**src/rtl/pps_holdover_gen.sv**
```systemverilog
// pps_holdover_gen: regenerates a clean one_pps from an external 1PPS input.
// It qualifies each external edge against the nominal second and locks after
// LOCK_COUNT good periods. When the reference disappears it free-runs at the
// last measured period.
module pps_holdover_gen #(
   parameter int unsigned NOMINAL    = 62500000,
   parameter int unsigned TOL        = 625,
   parameter int unsigned LOCK_COUNT = 3,
   parameter int unsigned PULSE_W    = 6250000,
   parameter int unsigned CW         = 27
) (
   input  logic          clk_62m5,
   input  logic          rst_n,
   input  logic          one_pps_ext,
   output logic          one_pps_out,
   output logic          locked,
   output logic          holdover,
   output logic [CW-1:0] period_meas,
   output logic [7:0]    missed_cnt
);

   localparam logic [1:0] ST_ACQ    = 2'd0;
   localparam logic [1:0] ST_LOCKED = 2'd1;
   localparam logic [1:0] ST_HOLD   = 2'd2;

   localparam logic [CW-1:0] LO_LIM  = CW'(NOMINAL - TOL);
   localparam logic [CW-1:0] HI_LIM  = CW'(NOMINAL + TOL);
   localparam logic [CW-1:0] TO_LIM  = CW'(NOMINAL + TOL + 1);
   localparam logic [CW-1:0] NOM_V   = CW'(NOMINAL);
   localparam logic [CW-1:0] ONE     = CW'(1);
   localparam logic [CW-1:0] CNT_MAX = {CW{1'b1}};
   localparam logic [3:0]    LOCK_N  = 4'(LOCK_COUNT);
   localparam int            PW_W    = (PULSE_W > 1) ? $clog2(PULSE_W) : 1;
   localparam logic [PW_W-1:0] PW_LOAD = PW_W'(PULSE_W - 1);

   logic            s1_q, s2_q, s3_q;
   logic [CW-1:0]   per_cnt_q, per_cnt_d;
   logic [1:0]      state_q, state_d;
   logic            have_ref_q, have_ref_d;
   logic [3:0]      good_cnt_q, good_cnt_d;
   logic [CW-1:0]   ho_cnt_q, ho_cnt_d;
   logic [CW-1:0]   period_q, period_d;
   logic [7:0]      missed_q, missed_d;
   logic            fire_q, fire_d;
   logic            out_q;
   logic [PW_W-1:0] pw_q;
   logic            locked_q, holdover_q;

   logic            ext_edge, good, timeout;
   logic [CW-1:0]   meas;
   logic [7:0]      missed_inc;
   logic [3:0]      good_inc;

   assign ext_edge   = s2_q & ~s3_q;
   assign meas       = per_cnt_q;
   assign good       = (meas >= LO_LIM) && (meas <= HI_LIM);
   assign timeout    = (per_cnt_q == TO_LIM) && !ext_edge;
   assign missed_inc = (missed_q == 8'hFF) ? missed_q : missed_q + 8'd1;
   assign good_inc   = good_cnt_q + 4'd1;

   // The edge cycle counts as elapsed cycle 0, so the register reads 1 on the
   // following cycle and holds the exact edge-to-edge distance at the next edge.
   always_comb begin
      per_cnt_d = per_cnt_q;
      if (ext_edge)
         per_cnt_d = ONE;
      else if (per_cnt_q != CNT_MAX)
         per_cnt_d = per_cnt_q + ONE;
   end

   // Acquisition / lock / holdover decisions and the fire request.
   always_comb begin
      state_d    = state_q;
      have_ref_d = have_ref_q;
      good_cnt_d = good_cnt_q;
      ho_cnt_d   = ho_cnt_q;
      period_d   = period_q;
      missed_d   = missed_q;
      fire_d     = 1'b0;
      case (state_q)
         ST_ACQ: begin
            if (ext_edge) begin
               if (!have_ref_q) begin
                  have_ref_d = 1'b1;
               end else if (good) begin
                  period_d   = meas;
                  good_cnt_d = good_inc;
                  if (good_inc == LOCK_N) begin
                     state_d  = ST_LOCKED;
                     fire_d   = 1'b1;
                     missed_d = 8'd0;
                  end
               end else begin
                  good_cnt_d = 4'd0;
               end
            end else if (timeout) begin
               have_ref_d = 1'b0;
               good_cnt_d = 4'd0;
            end
         end
         ST_LOCKED: begin
            if (ext_edge) begin
               if (good) begin
                  fire_d   = 1'b1;
                  period_d = meas;
               end else begin
                  state_d    = ST_ACQ;
                  good_cnt_d = 4'd0;
               end
            end else if (timeout) begin
               state_d  = ST_HOLD;
               fire_d   = 1'b1;
               ho_cnt_d = '0;
               missed_d = missed_inc;
            end
         end
         ST_HOLD: begin
            if (ext_edge) begin
               state_d    = ST_ACQ;
               good_cnt_d = 4'd0;
               have_ref_d = 1'b1;
            end else if (ho_cnt_q == period_q - ONE) begin
               fire_d   = 1'b1;
               ho_cnt_d = '0;
               missed_d = missed_inc;
            end else begin
               ho_cnt_d = ho_cnt_q + ONE;
            end
         end
         default: state_d = ST_ACQ;
      endcase
   end

   // Input synchronizer, period counter and FSM state registers.
   always_ff @(posedge clk_62m5 or negedge rst_n) begin
      if (!rst_n) begin
         s1_q       <= 1'b0;
         s2_q       <= 1'b0;
         s3_q       <= 1'b0;
         per_cnt_q  <= '0;
         state_q    <= ST_ACQ;
         have_ref_q <= 1'b0;
         good_cnt_q <= 4'd0;
         ho_cnt_q   <= '0;
         period_q   <= NOM_V;
         missed_q   <= 8'd0;
         fire_q     <= 1'b0;
      end else begin
         s1_q       <= one_pps_ext;
         s2_q       <= s1_q;
         s3_q       <= s2_q;
         per_cnt_q  <= per_cnt_d;
         state_q    <= state_d;
         have_ref_q <= have_ref_d;
         good_cnt_q <= good_cnt_d;
         ho_cnt_q   <= ho_cnt_d;
         period_q   <= period_d;
         missed_q   <= missed_d;
         fire_q     <= fire_d;
      end
   end

   // Output pulse: a fire (re)loads the width counter; state changes never cut it short.
   always_ff @(posedge clk_62m5 or negedge rst_n) begin
      if (!rst_n) begin
         out_q <= 1'b0;
         pw_q  <= '0;
      end else if (fire_q) begin
         out_q <= 1'b1;
         pw_q  <= PW_LOAD;
      end else if (out_q) begin
         if (pw_q == '0)
            out_q <= 1'b0;
         else
            pw_q <= pw_q - 1'b1;
      end
   end

   // Registered state decodes for status reporting.
   always_ff @(posedge clk_62m5 or negedge rst_n) begin
      if (!rst_n) begin
         locked_q   <= 1'b0;
         holdover_q <= 1'b0;
      end else begin
         locked_q   <= (state_q == ST_LOCKED);
         holdover_q <= (state_q == ST_HOLD);
      end
   end

   assign one_pps_out = out_q;
   assign locked      = locked_q;
   assign holdover    = holdover_q;
   assign period_meas = period_q;
   assign missed_cnt  = missed_q;

endmodule
```
**config.mk**
```make
export PLATFORM = asap7
export DESIGN_NAME = pps_holdover_gen
export DESIGN_NICKNAME = d
export VERILOG_FILES = /design/src/rtl/pps_holdover_gen.sv
export SDC_FILE = /design/constraint.sdc
export NUM_CORES = 1
export LEC_CHECK = 0
export ABC_AREA = 1
export BUFFER_PORTS_ARGS = -buffer_cell BUFx3_ASAP7_75t_R
export CORE_MARGIN = 1.2
export CORE_UTILIZATION = 51
export CORNER = BC
export CTS_BUF_LIST = BUFx8_ASAP7_75t_R
export DETAILED_ROUTE_END_ITERATION = 10
export PLACE_DENSITY = 0.79
export SLEW_MARGIN = 25
export SYNTH_ARGS = -nofsm -noshare
export SYNTH_HDL_FRONTEND = slang
export SYNTH_SLANG_ARGS = --single-unit
```
**constraint.sdc**
```tcl
# times in ps, capacitances in fF
create_clock -name clk_62m5 -period 400 [get_ports clk_62m5]
set_input_delay 20 -clock clk_62m5 [delete_from_list [all_inputs] [get_ports clk_62m5]]
set_output_delay 20 -clock clk_62m5 [all_outputs]
set_load 0.5 [all_outputs]
```
==> impl_metrics.prom, run 1 <==
# TYPE chip_impl_metric gauge
chip_impl_metric{name="floorplan.die.height",unit="um"} 18.7
chip_impl_metric{name="number_of_input_and_output_port_buffers_inserted",unit=""} 40
chip_impl_metric{name="clk_latency",unit="ps"} 48
chip_impl_metric{name="yosys.area_share.xor_xnor",unit="%"} 8.93
chip_impl_metric{name="floorplan.die.width",unit="um"} 18.7
chip_impl_info{name="timing.rr.start",value="meas[1]"} 1
chip_impl_metric{name="maximum_achievable_frequency",unit="MHz"} 2830
chip_impl_metric{name="required",unit="ps"} 433
chip_impl_metric{name="totalWireLength",unit="um"} 2360
chip_impl_metric{name="gr-total-overflow",unit=""} 0
chip_impl_info{name="critical_path.most_common_cell",value="NAND2x1_ASAP7_75t_R"} 1
chip_impl_metric{name="cts-root-to-sink-buffers",unit=""} 2
chip_impl_metric{name="first_pass_grt_wire_length",unit="um"} 3940
chip_impl_metric{name="power.leakage",unit="nW"} 83.8
chip_impl_metric{name="areaGrowthSynthToFinish",unit="%"} 11.3
chip_impl_metric{name="synth.avg_cell_area",unit="um^2"} 0.133
chip_impl_metric{name="cpPeakStageDelay",unit="ps"} 54
chip_impl_metric{name="syn-cell-area",unit="um^2"} 135
chip_impl_metric{name="peak_ir_drop_on_the_vdd_network",unit="V"} 0.00279
chip_impl_metric{name="finalNonFillerCells",unit=""} 1316
chip_impl_info{name="worst_setup_path_end_kind",value="flip-flop"} 1
chip_impl_metric{name="cts_max_level",unit=""} 4
chip_impl_metric{name="cts_sinks",unit=""} 126
chip_impl_metric{name="final_core_utilization",unit="%"} 58.1
chip_impl_metric{name="setup_violations",unit=""} 0
chip_impl_metric{name="post_synth_and_or_nand_nor_area_fraction",unit="%"} 33.5
chip_impl_metric{name="fp.coreArea",unit="um^2"} 258
chip_impl_metric{name="placementRows",unit=""} 59
chip_impl_metric{name="synthCells",unit=""} 1011
chip_impl_metric{name="vias_in_the_first_global_route",unit=""} 8216
chip_impl_metric{name="yosys.area_share.adder",unit="%"} 0
chip_impl_metric{name="drt_iter0_drc",unit=""} 188
chip_impl_metric{name="finish.net_count",unit=""} 1188
chip_impl_metric{name="post-place-ws",unit="ps"} 52.1
chip_impl_metric{name="synth-warning-count",unit=""} 1
chip_impl_info{name="main_combinational_cell_family_by_area_after_synthesis",value="simple AND/OR/NAND/NOR gates"} 1
chip_impl_metric{name="cp_max_fo",unit=""} 16
chip_impl_metric{name="cap_violations",unit=""} 0
chip_impl_metric{name="synth_cell_type_count",unit=""} 39
chip_impl_metric{name="setup-tns-final",unit="ps"} 0
chip_impl_metric{name="grt_max_degree",unit=""} 82
chip_impl_metric{name="fraction_of_the_mapped_netlist_area_in_compound_gates",unit="%"} 15.4
chip_impl_metric{name="final-max-slew-violation-count",unit=""} 0
chip_impl_metric{name="worst_slack",unit="ps"} 47.2
chip_impl_info{name="cp_slowest_cell",value="DFFASRHQNx1_ASAP7_75t_R"} 1
chip_impl_info{name="outcome",value="finished, final reports clean"} 1
chip_impl_info{name="min_path_type",value="input port to flip-flop"} 1
chip_impl_metric{name="initial_cell_density_of_the_core",unit="%"} 52.2
chip_impl_metric{name="numCtsBuffers",unit=""} 17
chip_impl_metric{name="worstMarginPinSlew",unit="ps"} 219
chip_impl_metric{name="numPlacedInstances",unit=""} 1281
chip_impl_metric{name="critical_path_arrival",unit="ps"} 386
chip_impl_metric{name="ctsResizeCount",unit=""} 0
chip_impl_info{name="mostFrequentLayoutCells",value="INVx1_ASAP7_75t_R (143), NAND2x1_ASAP7_75t_R (143), DFFASRHQNx1_ASAP7_75t_R (126), TIEHIx1_ASAP7_75t_R (126), NOR2x1_ASAP7_75t_R (114)"} 1
chip_impl_info{name="clock_tree_from_tritoncts",value="built"} 1
chip_impl_metric{name="drc",unit=""} 0
chip_impl_metric{name="grt_use_total",unit="%"} 8.64
chip_impl_metric{name="post_route_cells_drive_above_1_share",unit="%"} 23.7
chip_impl_metric{name="post-cts-setup-buffer-count",unit=""} 0
chip_impl_info{name="holdCritStartpoint",value="one_pps_ext"} 1
chip_impl_metric{name="drt-wirelength-per-cell",unit="um"} 1.79
chip_impl_metric{name="finalCritPeriodShare",unit="%"} 88.2
chip_impl_metric{name="finalHoldViolations",unit=""} 0
chip_impl_info{name="timing_worst_setup_path_type",value="flip-flop to flip-flop"} 1
chip_impl_metric{name="firstDrtPassIters",unit=""} 4
chip_impl_metric{name="vias_per_cell",unit=""} 6.73
chip_impl_metric{name="min_period",unit="ps"} 353
chip_impl_metric{name="diode_count",unit=""} 0
chip_impl_info{name="clk_root_buffer_cell",value="BUFx8_ASAP7_75t_R"} 1
chip_impl_metric{name="yosys_register_bits",unit=""} 126
chip_impl_metric{name="globalplace.congestion",unit=""} 0.597
chip_impl_metric{name="hold_buffers",unit=""} 3
chip_impl_metric{name="io_pins",unit=""} 41
chip_impl_metric{name="worst_setup_hold_path_clk_slew",unit="ps"} 12
chip_impl_metric{name="hpwl_after_dpl",unit="um"} 1830
chip_impl_metric{name="num_vias",unit=""} 8863
chip_impl_metric{name="slew_limit_headroom",unit="%"} 31.6
chip_impl_info{name="grt_setup_unrepaired",value="no"} 1
chip_impl_metric{name="fp.dieArea",unit="um^2"} 348
chip_impl_info{name="critical_path.cell_chain",value="NOR2x1, AND3x1, NAND2x1, NOR2x1, NAND2x1, NOR2x2, AND2x2, NAND2x2, INVx3, NAND2x1, AND3x2, NAND2x1, AOI22x1"} 1
chip_impl_metric{name="remaining_antenna_violation_count",unit=""} 0
chip_impl_metric{name="power_density",unit="nW/um^2"} 5020
chip_impl_metric{name="clock-skew-final",unit="ps"} 3.62
chip_impl_metric{name="ys_seq_area_share",unit="%"} 35.5
chip_impl_info{name="worst_setup_path_startpoint",value="meas[1]"} 1
chip_impl_info{name="timing.critical_path.from_type",value="flip-flop"} 1
-- critical path, delay by kind of cell (launching register included) --
kind	cells	cell delay, ps
and+or+nand+nor	11	251
DFF	1	54
buffers and inverters	1	13
AOI/OAI and AO/OA	1	11
-- state kept, by name (all words and copies together) (netlist names) --
name / flops
pw_q: 23
holdover: 1
s1_q: 1
state_q: 2
have_ref_q: 1
fire_q: 1
period_meas: 27
missed_cnt: 8
locked: 1
s2_q: 1
ho_cnt_q: 27
good_cnt_q: 4
s3_q: 1
meas: 27
one_pps_out: 1
-- through the flow --
stage | instance area [um^2] | hold WS (ps) | total power [mW]
final | 150 | 5.67 | 0.753
after global routing | 150 | 4.12 | 0.778
after CTS | 150 | 3.98 | 0.759
after detailed placement | 146 | 20.5 | 0.335
after global placement | 146 | 20.3 | 0.335
after floorplan | 140 | -5.79 | 0.321
-- cells by family (layout without fill, tap and decap cells) --
logic type / count (synthesis) / in the layout
and+or+nand+nor: 452 / 452
other: 1 / 126
AOI/OAI and AO/OA: 190 / 190
buffers and inverters: 167 / 229
xor gates and xnor gates: 75 / 75
DFF: 126 / 126
-- cells in the mapped netlist --
cell type | n | area share, %
AND2x2_ASAP7_75t_R | 42 | 2.7
AND2x4_ASAP7_75t_R | 1 | 0.11
AND3x1_ASAP7_75t_R | 49 | 3.2
AND3x2_ASAP7_75t_R | 2 | 0.15
AND4x1_ASAP7_75t_R | 7 | 0.53
AND4x2_ASAP7_75t_R | 1 | 0.087
AND5x1_ASAP7_75t_R | 3 | 0.26
AO21x1_ASAP7_75t_R | 53 | 3.4
AO32x1_ASAP7_75t_R | 2 | 0.17
AOI211x1_ASAP7_75t_R | 3 | 0.39
AOI21x1_ASAP7_75t_R | 37 | 3.2
AOI221x1_ASAP7_75t_R | 2 | 0.30
AOI22x1_ASAP7_75t_R | 4 | 0.43
BUFx12f_ASAP7_75t_R | 2 | 0.39
BUFx2_ASAP7_75t_R | 8 | 0.43
BUFx3_ASAP7_75t_R | 6 | 0.39
BUFx4f_ASAP7_75t_R | 3 | 0.26
BUFx6f_ASAP7_75t_R | 4 | 0.43
DFFASRHQNx1_ASAP7_75t_R | 126 | 35
INVx1_ASAP7_75t_R | 140 | 4.5
INVx2_ASAP7_75t_R | 2 | 0.087
INVx3_ASAP7_75t_R | 1 | 0.054
INVx4_ASAP7_75t_R | 1 | 0.065
NAND2x1_ASAP7_75t_R | 143 | 9.3
NAND2x2_ASAP7_75t_R | 12 | 1.3
NAND3x1_ASAP7_75t_R | 26 | 3.1
NOR2x1_ASAP7_75t_R | 114 | 7.4
NOR2x2_ASAP7_75t_R | 32 | 3.5
NOR3x1_ASAP7_75t_R | 11 | 1.3
OA211x2_ASAP7_75t_R | 1 | 0.087
OA21x2_ASAP7_75t_R | 27 | 2.0
OAI21x1_ASAP7_75t_R | 59 | 5.1
OAI22x1_ASAP7_75t_R | 2 | 0.22
OR2x2_ASAP7_75t_R | 5 | 0.32
OR3x1_ASAP7_75t_R | 1 | 0.065
OR4x1_ASAP7_75t_R | 3 | 0.23
TIEHIx1_ASAP7_75t_R | 1 | 0.032
XNOR2x2_ASAP7_75t_R | 17 | 2.0
XOR2x2_ASAP7_75t_R | 58 | 6.9
-- area by class of cell --
type	instances	area [um^2]
multi-input cells	717	77.9
inverters	144	6.40
clock buffers	19	3.32
repair buffers	53	4.71
well taps	118	3.44
fillers	1358	108
clock inverters	13	0.904
flip-flops and latches	126	47.8
tie cells	126	5.51
-- routing by layer --
layer,vias to the layer above,wire (um),track usage (%)
M7,-,0,0
M6,0,0,0
M5,0,31,1.58
M4,39,191,2.26
M3,406,1220,18.2
M2,4992,920,20.0
M1,3426,-,-
-- final timing paths --
path	end	slack, ps	depth (start not counted)
max	meas[18]	47	13
min	s1_q	6	4
max reg2reg	meas[18]	47	13
min reg2reg	s2_q	32	1
max in group asynchronous	meas[11]	285	2
min in group asynchronous	period_meas[18]	8	1
-- where the power goes --
| part | switching [mW] | internal [mW] |
|---|---|---|
| Sequential | 0.00680 | 0.271 |
| Clock | 0.196 | 0.227 |
| Combinational | 0.0377 | 0.0137 |
(Power assumes the default switching activity.)
==> run 2: changes to the inputs <==
--- a/config.mk
+++ b/config.mk
@@ -10,7 +10,7 @@
 export CORE_MARGIN = 1.2
 export CORE_UTILIZATION = 51
 export CORNER = BC
-export CTS_BUF_LIST = BUFx8_ASAP7_75t_R
+export CTS_BUF_LIST = BUFx4_ASAP7_75t_R BUFx8_ASAP7_75t_R BUFx16f_ASAP7_75t_R
 export DETAILED_ROUTE_END_ITERATION = 10
 export PLACE_DENSITY = 0.79
 export SLEW_MARGIN = 25
==> impl_metrics.prom, run 2 (synthesized netlist as in run 1, its figures left out) <==
# TYPE chip_impl_metric gauge
chip_impl_metric{name="worst_setup_hold_path_clk_slew",unit="ps"} 11
chip_impl_metric{name="io_pins",unit=""} 41
chip_impl_metric{name="numPlacedInstances",unit=""} 1281
chip_impl_metric{name="setup-tns-final",unit="ps"} 0
chip_impl_metric{name="diode_count",unit=""} 0
chip_impl_metric{name="required",unit="ps"} 462
chip_impl_info{name="layout.cells.most_common",value="NAND2x1_ASAP7_75t_R"} 1
chip_impl_info{name="timing.rr.start",value="meas[1]"} 1
chip_impl_metric{name="fp.dieArea",unit="um^2"} 348
chip_impl_metric{name="power_switching_share",unit="%"} 27.9
chip_impl_info{name="min_path_type",value="input port to asynchronous set/reset pin"} 1
chip_impl_metric{name="worstMarginPinSlew",unit="ps"} 162
chip_impl_info{name="cp_slowest_cell",value="DFFASRHQNx1_ASAP7_75t_R"} 1
chip_impl_info{name="clk_root_buffer_cell",value="BUFx4_ASAP7_75t_R"} 1
chip_impl_metric{name="totalWireLength",unit="um"} 2450
chip_impl_metric{name="final-max-slew-violation-count",unit=""} 0
chip_impl_metric{name="ff2ff_setup_slack",unit="ps"} 42
chip_impl_metric{name="worst_slack",unit="ps"} 42.4
chip_impl_metric{name="cap_violations",unit=""} 0
chip_impl_metric{name="critical_path_arrival",unit="ps"} 420
chip_impl_info{name="timing.critical_path.max_delay_family",value="simple AND/OR/NAND/NOR gates"} 1
chip_impl_metric{name="initial_cell_density_of_the_core",unit="%"} 52.2
chip_impl_metric{name="remaining_antenna_violation_count",unit=""} 0
chip_impl_metric{name="vias_in_the_first_global_route",unit=""} 8276
chip_impl_metric{name="fp.coreArea",unit="um^2"} 258
chip_impl_metric{name="cts-root-to-sink-buffers",unit=""} 2
chip_impl_metric{name="post-cts-setup-buffer-count",unit=""} 0
chip_impl_info{name="timing_worst_setup_path_type",value="flip-flop to flip-flop"} 1
chip_impl_metric{name="cts_sinks",unit=""} 126
chip_impl_metric{name="hpwl_after_dpl",unit="um"} 1830
chip_impl_metric{name="power_density",unit="nW/um^2"} 6620
chip_impl_metric{name="nFillCells",unit=""} 1338
chip_impl_metric{name="cell_internal_pwr",unit="uW"} 731
chip_impl_metric{name="dpl-instance-area",unit="um^2"} 146
chip_impl_metric{name="fin_hold_ws",unit="ps"} 3.70
chip_impl_info{name="timing.critical_path.from_type",value="flip-flop"} 1
chip_impl_metric{name="peak_ir_drop_on_the_vdd_network",unit="V"} 0.00438
chip_impl_metric{name="post_route_cells_drive_above_1_share",unit="%"} 24.5
chip_impl_metric{name="gr-total-overflow",unit=""} 0
chip_impl_info{name="r2r_end",value="meas[18]"} 1
chip_impl_metric{name="setup_violations",unit=""} 0
chip_impl_metric{name="power.net_switching",unit="uW"} 283
chip_impl_info{name="mostFrequentLayoutCells",value="NAND2x1_ASAP7_75t_R (143), INVx1_ASAP7_75t_R (140), DFFASRHQNx1_ASAP7_75t_R (126), TIEHIx1_ASAP7_75t_R (126), NOR2x1_ASAP7_75t_R (114)"} 1
chip_impl_metric{name="min_period",unit="ps"} 358
chip_impl_metric{name="drt_iter0_drc",unit=""} 203
chip_impl_metric{name="clock-skew-final",unit="ps"} 9.73
chip_impl_info{name="grt_setup_unrepaired",value="no"} 1
chip_impl_metric{name="pwr-share-clk",unit="%"} 67.2
chip_impl_metric{name="grt_max_degree",unit=""} 47
chip_impl_info{name="worst_setup_path_end_kind",value="flip-flop"} 1
chip_impl_metric{name="maximum_achievable_frequency",unit="MHz"} 2800
chip_impl_info{name="critical_path.most_common_cell",value="NAND2x1_ASAP7_75t_R"} 1
chip_impl_metric{name="cp_max_fo",unit=""} 16
chip_impl_metric{name="areaGrowthSynthToFinish",unit="%"} 13.6
chip_impl_metric{name="final_cell_area",unit="um^2"} 153
chip_impl_metric{name="numCtsBuffers",unit=""} 17
chip_impl_metric{name="cts_max_level",unit=""} 4
chip_impl_metric{name="grt_use_total",unit="%"} 8.88
chip_impl_metric{name="timing.reg2reg.worst_path_depth",unit=""} 13
chip_impl_metric{name="power.leakage",unit="nW"} 87.1
chip_impl_metric{name="comb_power_share",unit="%"} 5.3
chip_impl_metric{name="floorplan.die.width",unit="um"} 18.7
chip_impl_metric{name="slew_limit_headroom",unit="%"} 49.5
chip_impl_metric{name="critical_path_buf_inv_count",unit=""} 1
chip_impl_metric{name="finish.net_count",unit=""} 1197
chip_impl_metric{name="firstDrtPassIters",unit=""} 4
chip_impl_metric{name="power",unit="mW"} 1.01
chip_impl_metric{name="power.share.sequential",unit="%"} 27.5
chip_impl_metric{name="vias_per_cell",unit=""} 6.78
chip_impl_metric{name="num_vias",unit=""} 8984
chip_impl_metric{name="floorplan.die.height",unit="um"} 18.7
chip_impl_metric{name="cpPeakStageDelay",unit="ps"} 54
chip_impl_metric{name="finalCritPeriodShare",unit="%"} 89.4
chip_impl_info{name="outcome",value="finished, final reports clean"} 1
chip_impl_metric{name="finalHoldViolations",unit=""} 0
chip_impl_metric{name="post-place-ws",unit="ps"} 52.1
chip_impl_metric{name="finalNonFillerCells",unit=""} 1325
chip_impl_info{name="clock_tree_from_tritoncts",value="built"} 1
chip_impl_metric{name="clk_latency",unit="ps"} 82
chip_impl_metric{name="globalplace.congestion",unit=""} 0.597
chip_impl_metric{name="placementRows",unit=""} 59
chip_impl_metric{name="first_pass_grt_wire_length",unit="um"} 4020
chip_impl_metric{name="drt-wirelength-per-cell",unit="um"} 1.85
chip_impl_metric{name="drc",unit=""} 0
chip_impl_metric{name="final_core_utilization",unit="%"} 59.3
chip_impl_metric{name="number_of_input_and_output_port_buffers_inserted",unit=""} 40
chip_impl_info{name="critical_path.cell_chain",value="NOR2x1, AND3x1, NAND2x1, NOR2x1, NAND2x1, NOR2x2, AND2x2, NAND2x2, INVx3, NAND2x1, AND3x2, NAND2x1, AOI22x1"} 1
-- run 2: how the worst max path moves through the flow --
stage / start / to / slack (ps) / depth (start not counted)
CTS: period_meas[6] / ho_cnt_q[4] / 46 / 16
global placement: meas[1] / meas[18] / 53 / 13
finish: meas[1] / meas[18] / 42 / 13
floorplan: period_meas[6] / ho_cnt_q[25] / 102 / 16
detailed placement: meas[1] / meas[18] / 52 / 13
global route: period_meas[6] / ho_cnt_q[14] / 29 / 16
-- run 2: what timing repair did --
| item | CTS | global route |
|---|---|---|
| gates resized for setup | 0 | 0 |
| hold endpoints to repair | 68 | 0 |
| hold buffers | 12 | 0 |
-- run 2: power groups by stage --
stage	combinational (mW)	clock, mW	sequential [mW]
5_1_grt	0.0576	0.704	0.279
3_3_place_gp	0.0501	0	0.285
3_5_place_dp	0.0505	0	0.285
4_1_cts	0.0536	0.686	0.279
6_report	0.0540	0.681	0.279
2_1_floorplan	0.0369	0	0.284
-- run 2: layer usage --
metal	part of all wire, %	track usage (%)	up-vias	routed length, um
M1	-	-	3444	-
M2	38	20.4	5065	930
M4	8.7	2.26	42	213
M3	52	18.9	433	1270
M5	1.3	1.55	0	32
M6	0	0	0	0
M7	0	0	-	0
-- run 2: worst reg2reg max path, stage delays in order (launching register included) --
cell                     delay, ps
DFFASRHQNx1_ASAP7_75t_R         54
NOR2x1_ASAP7_75t_R              21
AND3x1_ASAP7_75t_R              21
NAND2x1_ASAP7_75t_R             14
NOR2x1_ASAP7_75t_R              16
NAND2x1_ASAP7_75t_R             19
NOR2x2_ASAP7_75t_R              16
AND2x2_ASAP7_75t_R              26
NAND2x2_ASAP7_75t_R             16
INVx3_ASAP7_75t_R               14
NAND2x1_ASAP7_75t_R             53
AND3x2_ASAP7_75t_R              47
NAND2x1_ASAP7_75t_R             10
AOI22x1_ASAP7_75t_R             11
-- run 2: area by class of cell --
type | instances | area, um^2 | share of cell area, %
Timing Repair Buffer | 62 | 5.37 | 3.51
Tap cell | 118 | 3.44 | 2.25
Tie cell | 126 | 5.51 | 3.60
Sequential cell | 126 | 47.8 | 31.2
Clock buffer | 22 | 5.89 | 3.85
Clock inverter | 10 | 0.773 | 0.505
Inverter | 144 | 6.40 | 4.18
Multi-Input combinational cell | 717 | 77.9 | 50.9
==> run 3: changes to the inputs <==
--- a/config.mk
+++ b/config.mk
@@ -12,7 +12,8 @@
 export CORNER = BC
 export CTS_BUF_LIST = BUFx4_ASAP7_75t_R BUFx8_ASAP7_75t_R BUFx16f_ASAP7_75t_R
 export DETAILED_ROUTE_END_ITERATION = 10
-export PLACE_DENSITY = 0.79
+export PLACE_DENSITY = 0.7
+export RECOVER_POWER = 100
 export SLEW_MARGIN = 25
 export SYNTH_ARGS = -nofsm -noshare
 export SYNTH_HDL_FRONTEND = slang
==> impl_metrics.prom, run 3 (synthesized netlist as in run 1, its figures left out) <==
# TYPE chip_impl_metric gauge
chip_impl_metric{name="post_route_cells_drive_above_1_share",unit="%"} 23.1
chip_impl_metric{name="worstMarginPinSlew",unit="ps"} 269
chip_impl_metric{name="clk_latency",unit="ps"} 81
chip_impl_metric{name="clock-skew-final",unit="ps"} 8.76
chip_impl_metric{name="drt_iter0_drc",unit=""} 135
chip_impl_metric{name="power",unit="uW"} 990
chip_impl_metric{name="placementRows",unit=""} 59
chip_impl_metric{name="setup_violations",unit=""} 0
chip_impl_info{name="outcome",value="finished, final reports clean"} 1
chip_impl_info{name="holdCritStartpoint",value="one_pps_ext"} 1
chip_impl_metric{name="final-max-slew-violation-count",unit=""} 0
chip_impl_metric{name="grt_max_degree",unit=""} 67
chip_impl_info{name="min_path_type",value="input port to flip-flop"} 1
chip_impl_metric{name="fp.dieArea",unit="um^2"} 348
chip_impl_metric{name="worst_slack",unit="ps"} 36.5
chip_impl_metric{name="setup-tns-final",unit="ps"} 0
chip_impl_metric{name="power_density",unit="nW/um^2"} 6540
chip_impl_metric{name="number_of_input_and_output_port_buffers_inserted",unit=""} 40
chip_impl_metric{name="finalNonFillerCells",unit=""} 1326
chip_impl_metric{name="numPlacedInstances",unit=""} 1283
chip_impl_metric{name="remaining_antenna_violation_count",unit=""} 0
chip_impl_metric{name="final_core_utilization",unit="%"} 58.6
chip_impl_metric{name="fp.coreArea",unit="um^2"} 258
chip_impl_metric{name="power.leakage",unit="nW"} 84.5
chip_impl_metric{name="cap_violations",unit=""} 0
chip_impl_info{name="layout.cells.most_common",value="NAND2x1_ASAP7_75t_R"} 1
chip_impl_metric{name="finalCritPeriodShare",unit="%"} 90.9
chip_impl_metric{name="cts_max_level",unit=""} 4
chip_impl_metric{name="cts_sinks",unit=""} 126
chip_impl_info{name="timing.critical_path.from_type",value="flip-flop"} 1
chip_impl_metric{name="fin_hold_ws",unit="ps"} 11.6
chip_impl_metric{name="required",unit="ps"} 461
chip_impl_metric{name="diode_count",unit=""} 0
chip_impl_info{name="timing_worst_setup_path_type",value="flip-flop to flip-flop"} 1
chip_impl_metric{name="post-place-ws",unit="ps"} 59.0
chip_impl_info{name="worst_setup_path_end_kind",value="flip-flop"} 1
chip_impl_info{name="clock_tree_from_tritoncts",value="built"} 1
chip_impl_metric{name="floorplan.die.height",unit="um"} 18.7
chip_impl_metric{name="min_period",unit="ps"} 364
chip_impl_metric{name="grt_use_total",unit="%"} 8.86
chip_impl_info{name="mostFrequentLayoutCells",value="NAND2x1_ASAP7_75t_R (144), INVx1_ASAP7_75t_R (142), NOR2x1_ASAP7_75t_R (127)"} 1
chip_impl_metric{name="gr-total-overflow",unit=""} 0
chip_impl_metric{name="drt-wirelength-per-cell",unit="um"} 1.88
chip_impl_metric{name="critical_path_arrival",unit="ps"} 424
chip_impl_metric{name="cts-root-to-sink-buffers",unit=""} 2
chip_impl_metric{name="numCtsBuffers",unit=""} 17
chip_impl_metric{name="finish.net_count",unit=""} 1199
chip_impl_metric{name="finalHoldViolations",unit=""} 0
chip_impl_metric{name="first_pass_grt_wire_length",unit="um"} 4000
chip_impl_metric{name="final_cell_area",unit="um^2"} 151
chip_impl_info{name="worst_setup_path_startpoint",value="meas[1]"} 1
chip_impl_metric{name="floorplan.die.width",unit="um"} 18.7
chip_impl_metric{name="initial_cell_density_of_the_core",unit="%"} 52.2
chip_impl_metric{name="maximum_achievable_frequency",unit="MHz"} 2750
chip_impl_metric{name="dpl-instance-area",unit="um^2"} 146
chip_impl_metric{name="post-cts-setup-buffer-count",unit=""} 0
chip_impl_info{name="grt_setup_unrepaired",value="no"} 1
chip_impl_metric{name="io_pins",unit=""} 41
chip_impl_metric{name="worst_setup_hold_path_clk_slew",unit="ps"} 11
chip_impl_metric{name="num_vias",unit=""} 8871
chip_impl_metric{name="cp_max_fo",unit=""} 14
chip_impl_metric{name="globalplace.congestion",unit=""} 0.563
chip_impl_metric{name="drc",unit=""} 0
chip_impl_metric{name="firstDrtPassIters",unit=""} 3
chip_impl_metric{name="vias_per_cell",unit=""} 6.69
chip_impl_info{name="timing.rr.start",value="meas[1]"} 1
chip_impl_metric{name="peak_ir_drop_on_the_vdd_network",unit="V"} 0.00485
chip_impl_metric{name="vias_in_the_first_global_route",unit=""} 8008
chip_impl_metric{name="totalWireLength",unit="um"} 2490
chip_impl_metric{name="areaGrowthSynthToFinish",unit="%"} 12.3
chip_impl_metric{name="slew_limit_headroom",unit="%"} 16.0
chip_impl_metric{name="nFillCells",unit=""} 1444
chip_impl_metric{name="hpwl_after_dpl",unit="um"} 1850
chip_impl_info{name="clk_root_buffer_cell",value="BUFx4_ASAP7_75t_R"} 1
## run 3: layout make-up
| class | count | area (um^2) | area share [%] |
|---|---|---|---|
| well taps | 118 | 3.44 | 2.27 |
| multi-input cells | 717 | 77.0 | 50.9 |
| inverters | 144 | 6.34 | 4.19 |
| flip-flops and latches | 126 | 47.8 | 31.6 |
| repair buffers | 64 | 4.83 | 3.19 |
| clock buffers | 20 | 5.54 | 3.66 |
| clock inverters | 11 | 0.846 | 0.559 |
| tie cells | 126 | 5.51 | 3.64 |
## run 3: repair_timing
item,in CTS,in global routing
endpoints found under the hold margin,52,4
gates resized for setup,0,0
hold buffers,11,1
endpoints found under the setup margin,0,0
## run 3: final timing paths
check / endpoint / slack, ps / cells after the start
min: s1_q / 12 / 7
max: meas[14] / 36 / 14
max in group asynchronous: meas[10] / 283 / 6
max reg2reg: meas[14] / 36 / 14
min reg2reg: s2_q / 32 / 1
min in group asynchronous: period_meas[5] / 22 / 6
## run 3: where the power goes
part | internal (mW) | switching (mW) | total (mW)
sequential | 0.272 | 0.00688 | 0.279
combinational | 0.0146 | 0.0384 | 0.0531
clock | 0.421 | 0.237 | 0.658
total | 0.708 | 0.282 | 0.990
## run 3: per-layer routing
layer / global-route usage, % / wire length [um] / vias up
M3: 17.5 / 1230 / 345
M7: 0 / 0 / -
M6: 0 / 0 / 0
M4: 1.70 / 163 / 25
M2: 22.5 / 1070 / 5054
M1: - / - / 3447
M5: 1.55 / 26 / 0
## run 3: worst max-delay path, cell delays in order (launching register included)
cell,delay (ps)
DFFASRHQNx1_ASAP7_75t_R,53
NOR2x1_ASAP7_75t_R,19
AND3x1_ASAP7_75t_R,21
NAND2x1_ASAP7_75t_R,14
NOR2x1_ASAP7_75t_R,16
NAND2x1_ASAP7_75t_R,19
NOR2x2_ASAP7_75t_R,16
AND2x2_ASAP7_75t_R,24
NAND2x1_ASAP7_75t_R,21
INVx3_ASAP7_75t_R,15
NAND2x1_ASAP7_75t_R,46
BUFx2_ASAP7_75t_R,37
NAND2x1_ASAP7_75t_R,13
OA21x2_ASAP7_75t_R,20
NOR3x1_ASAP7_75t_R,7
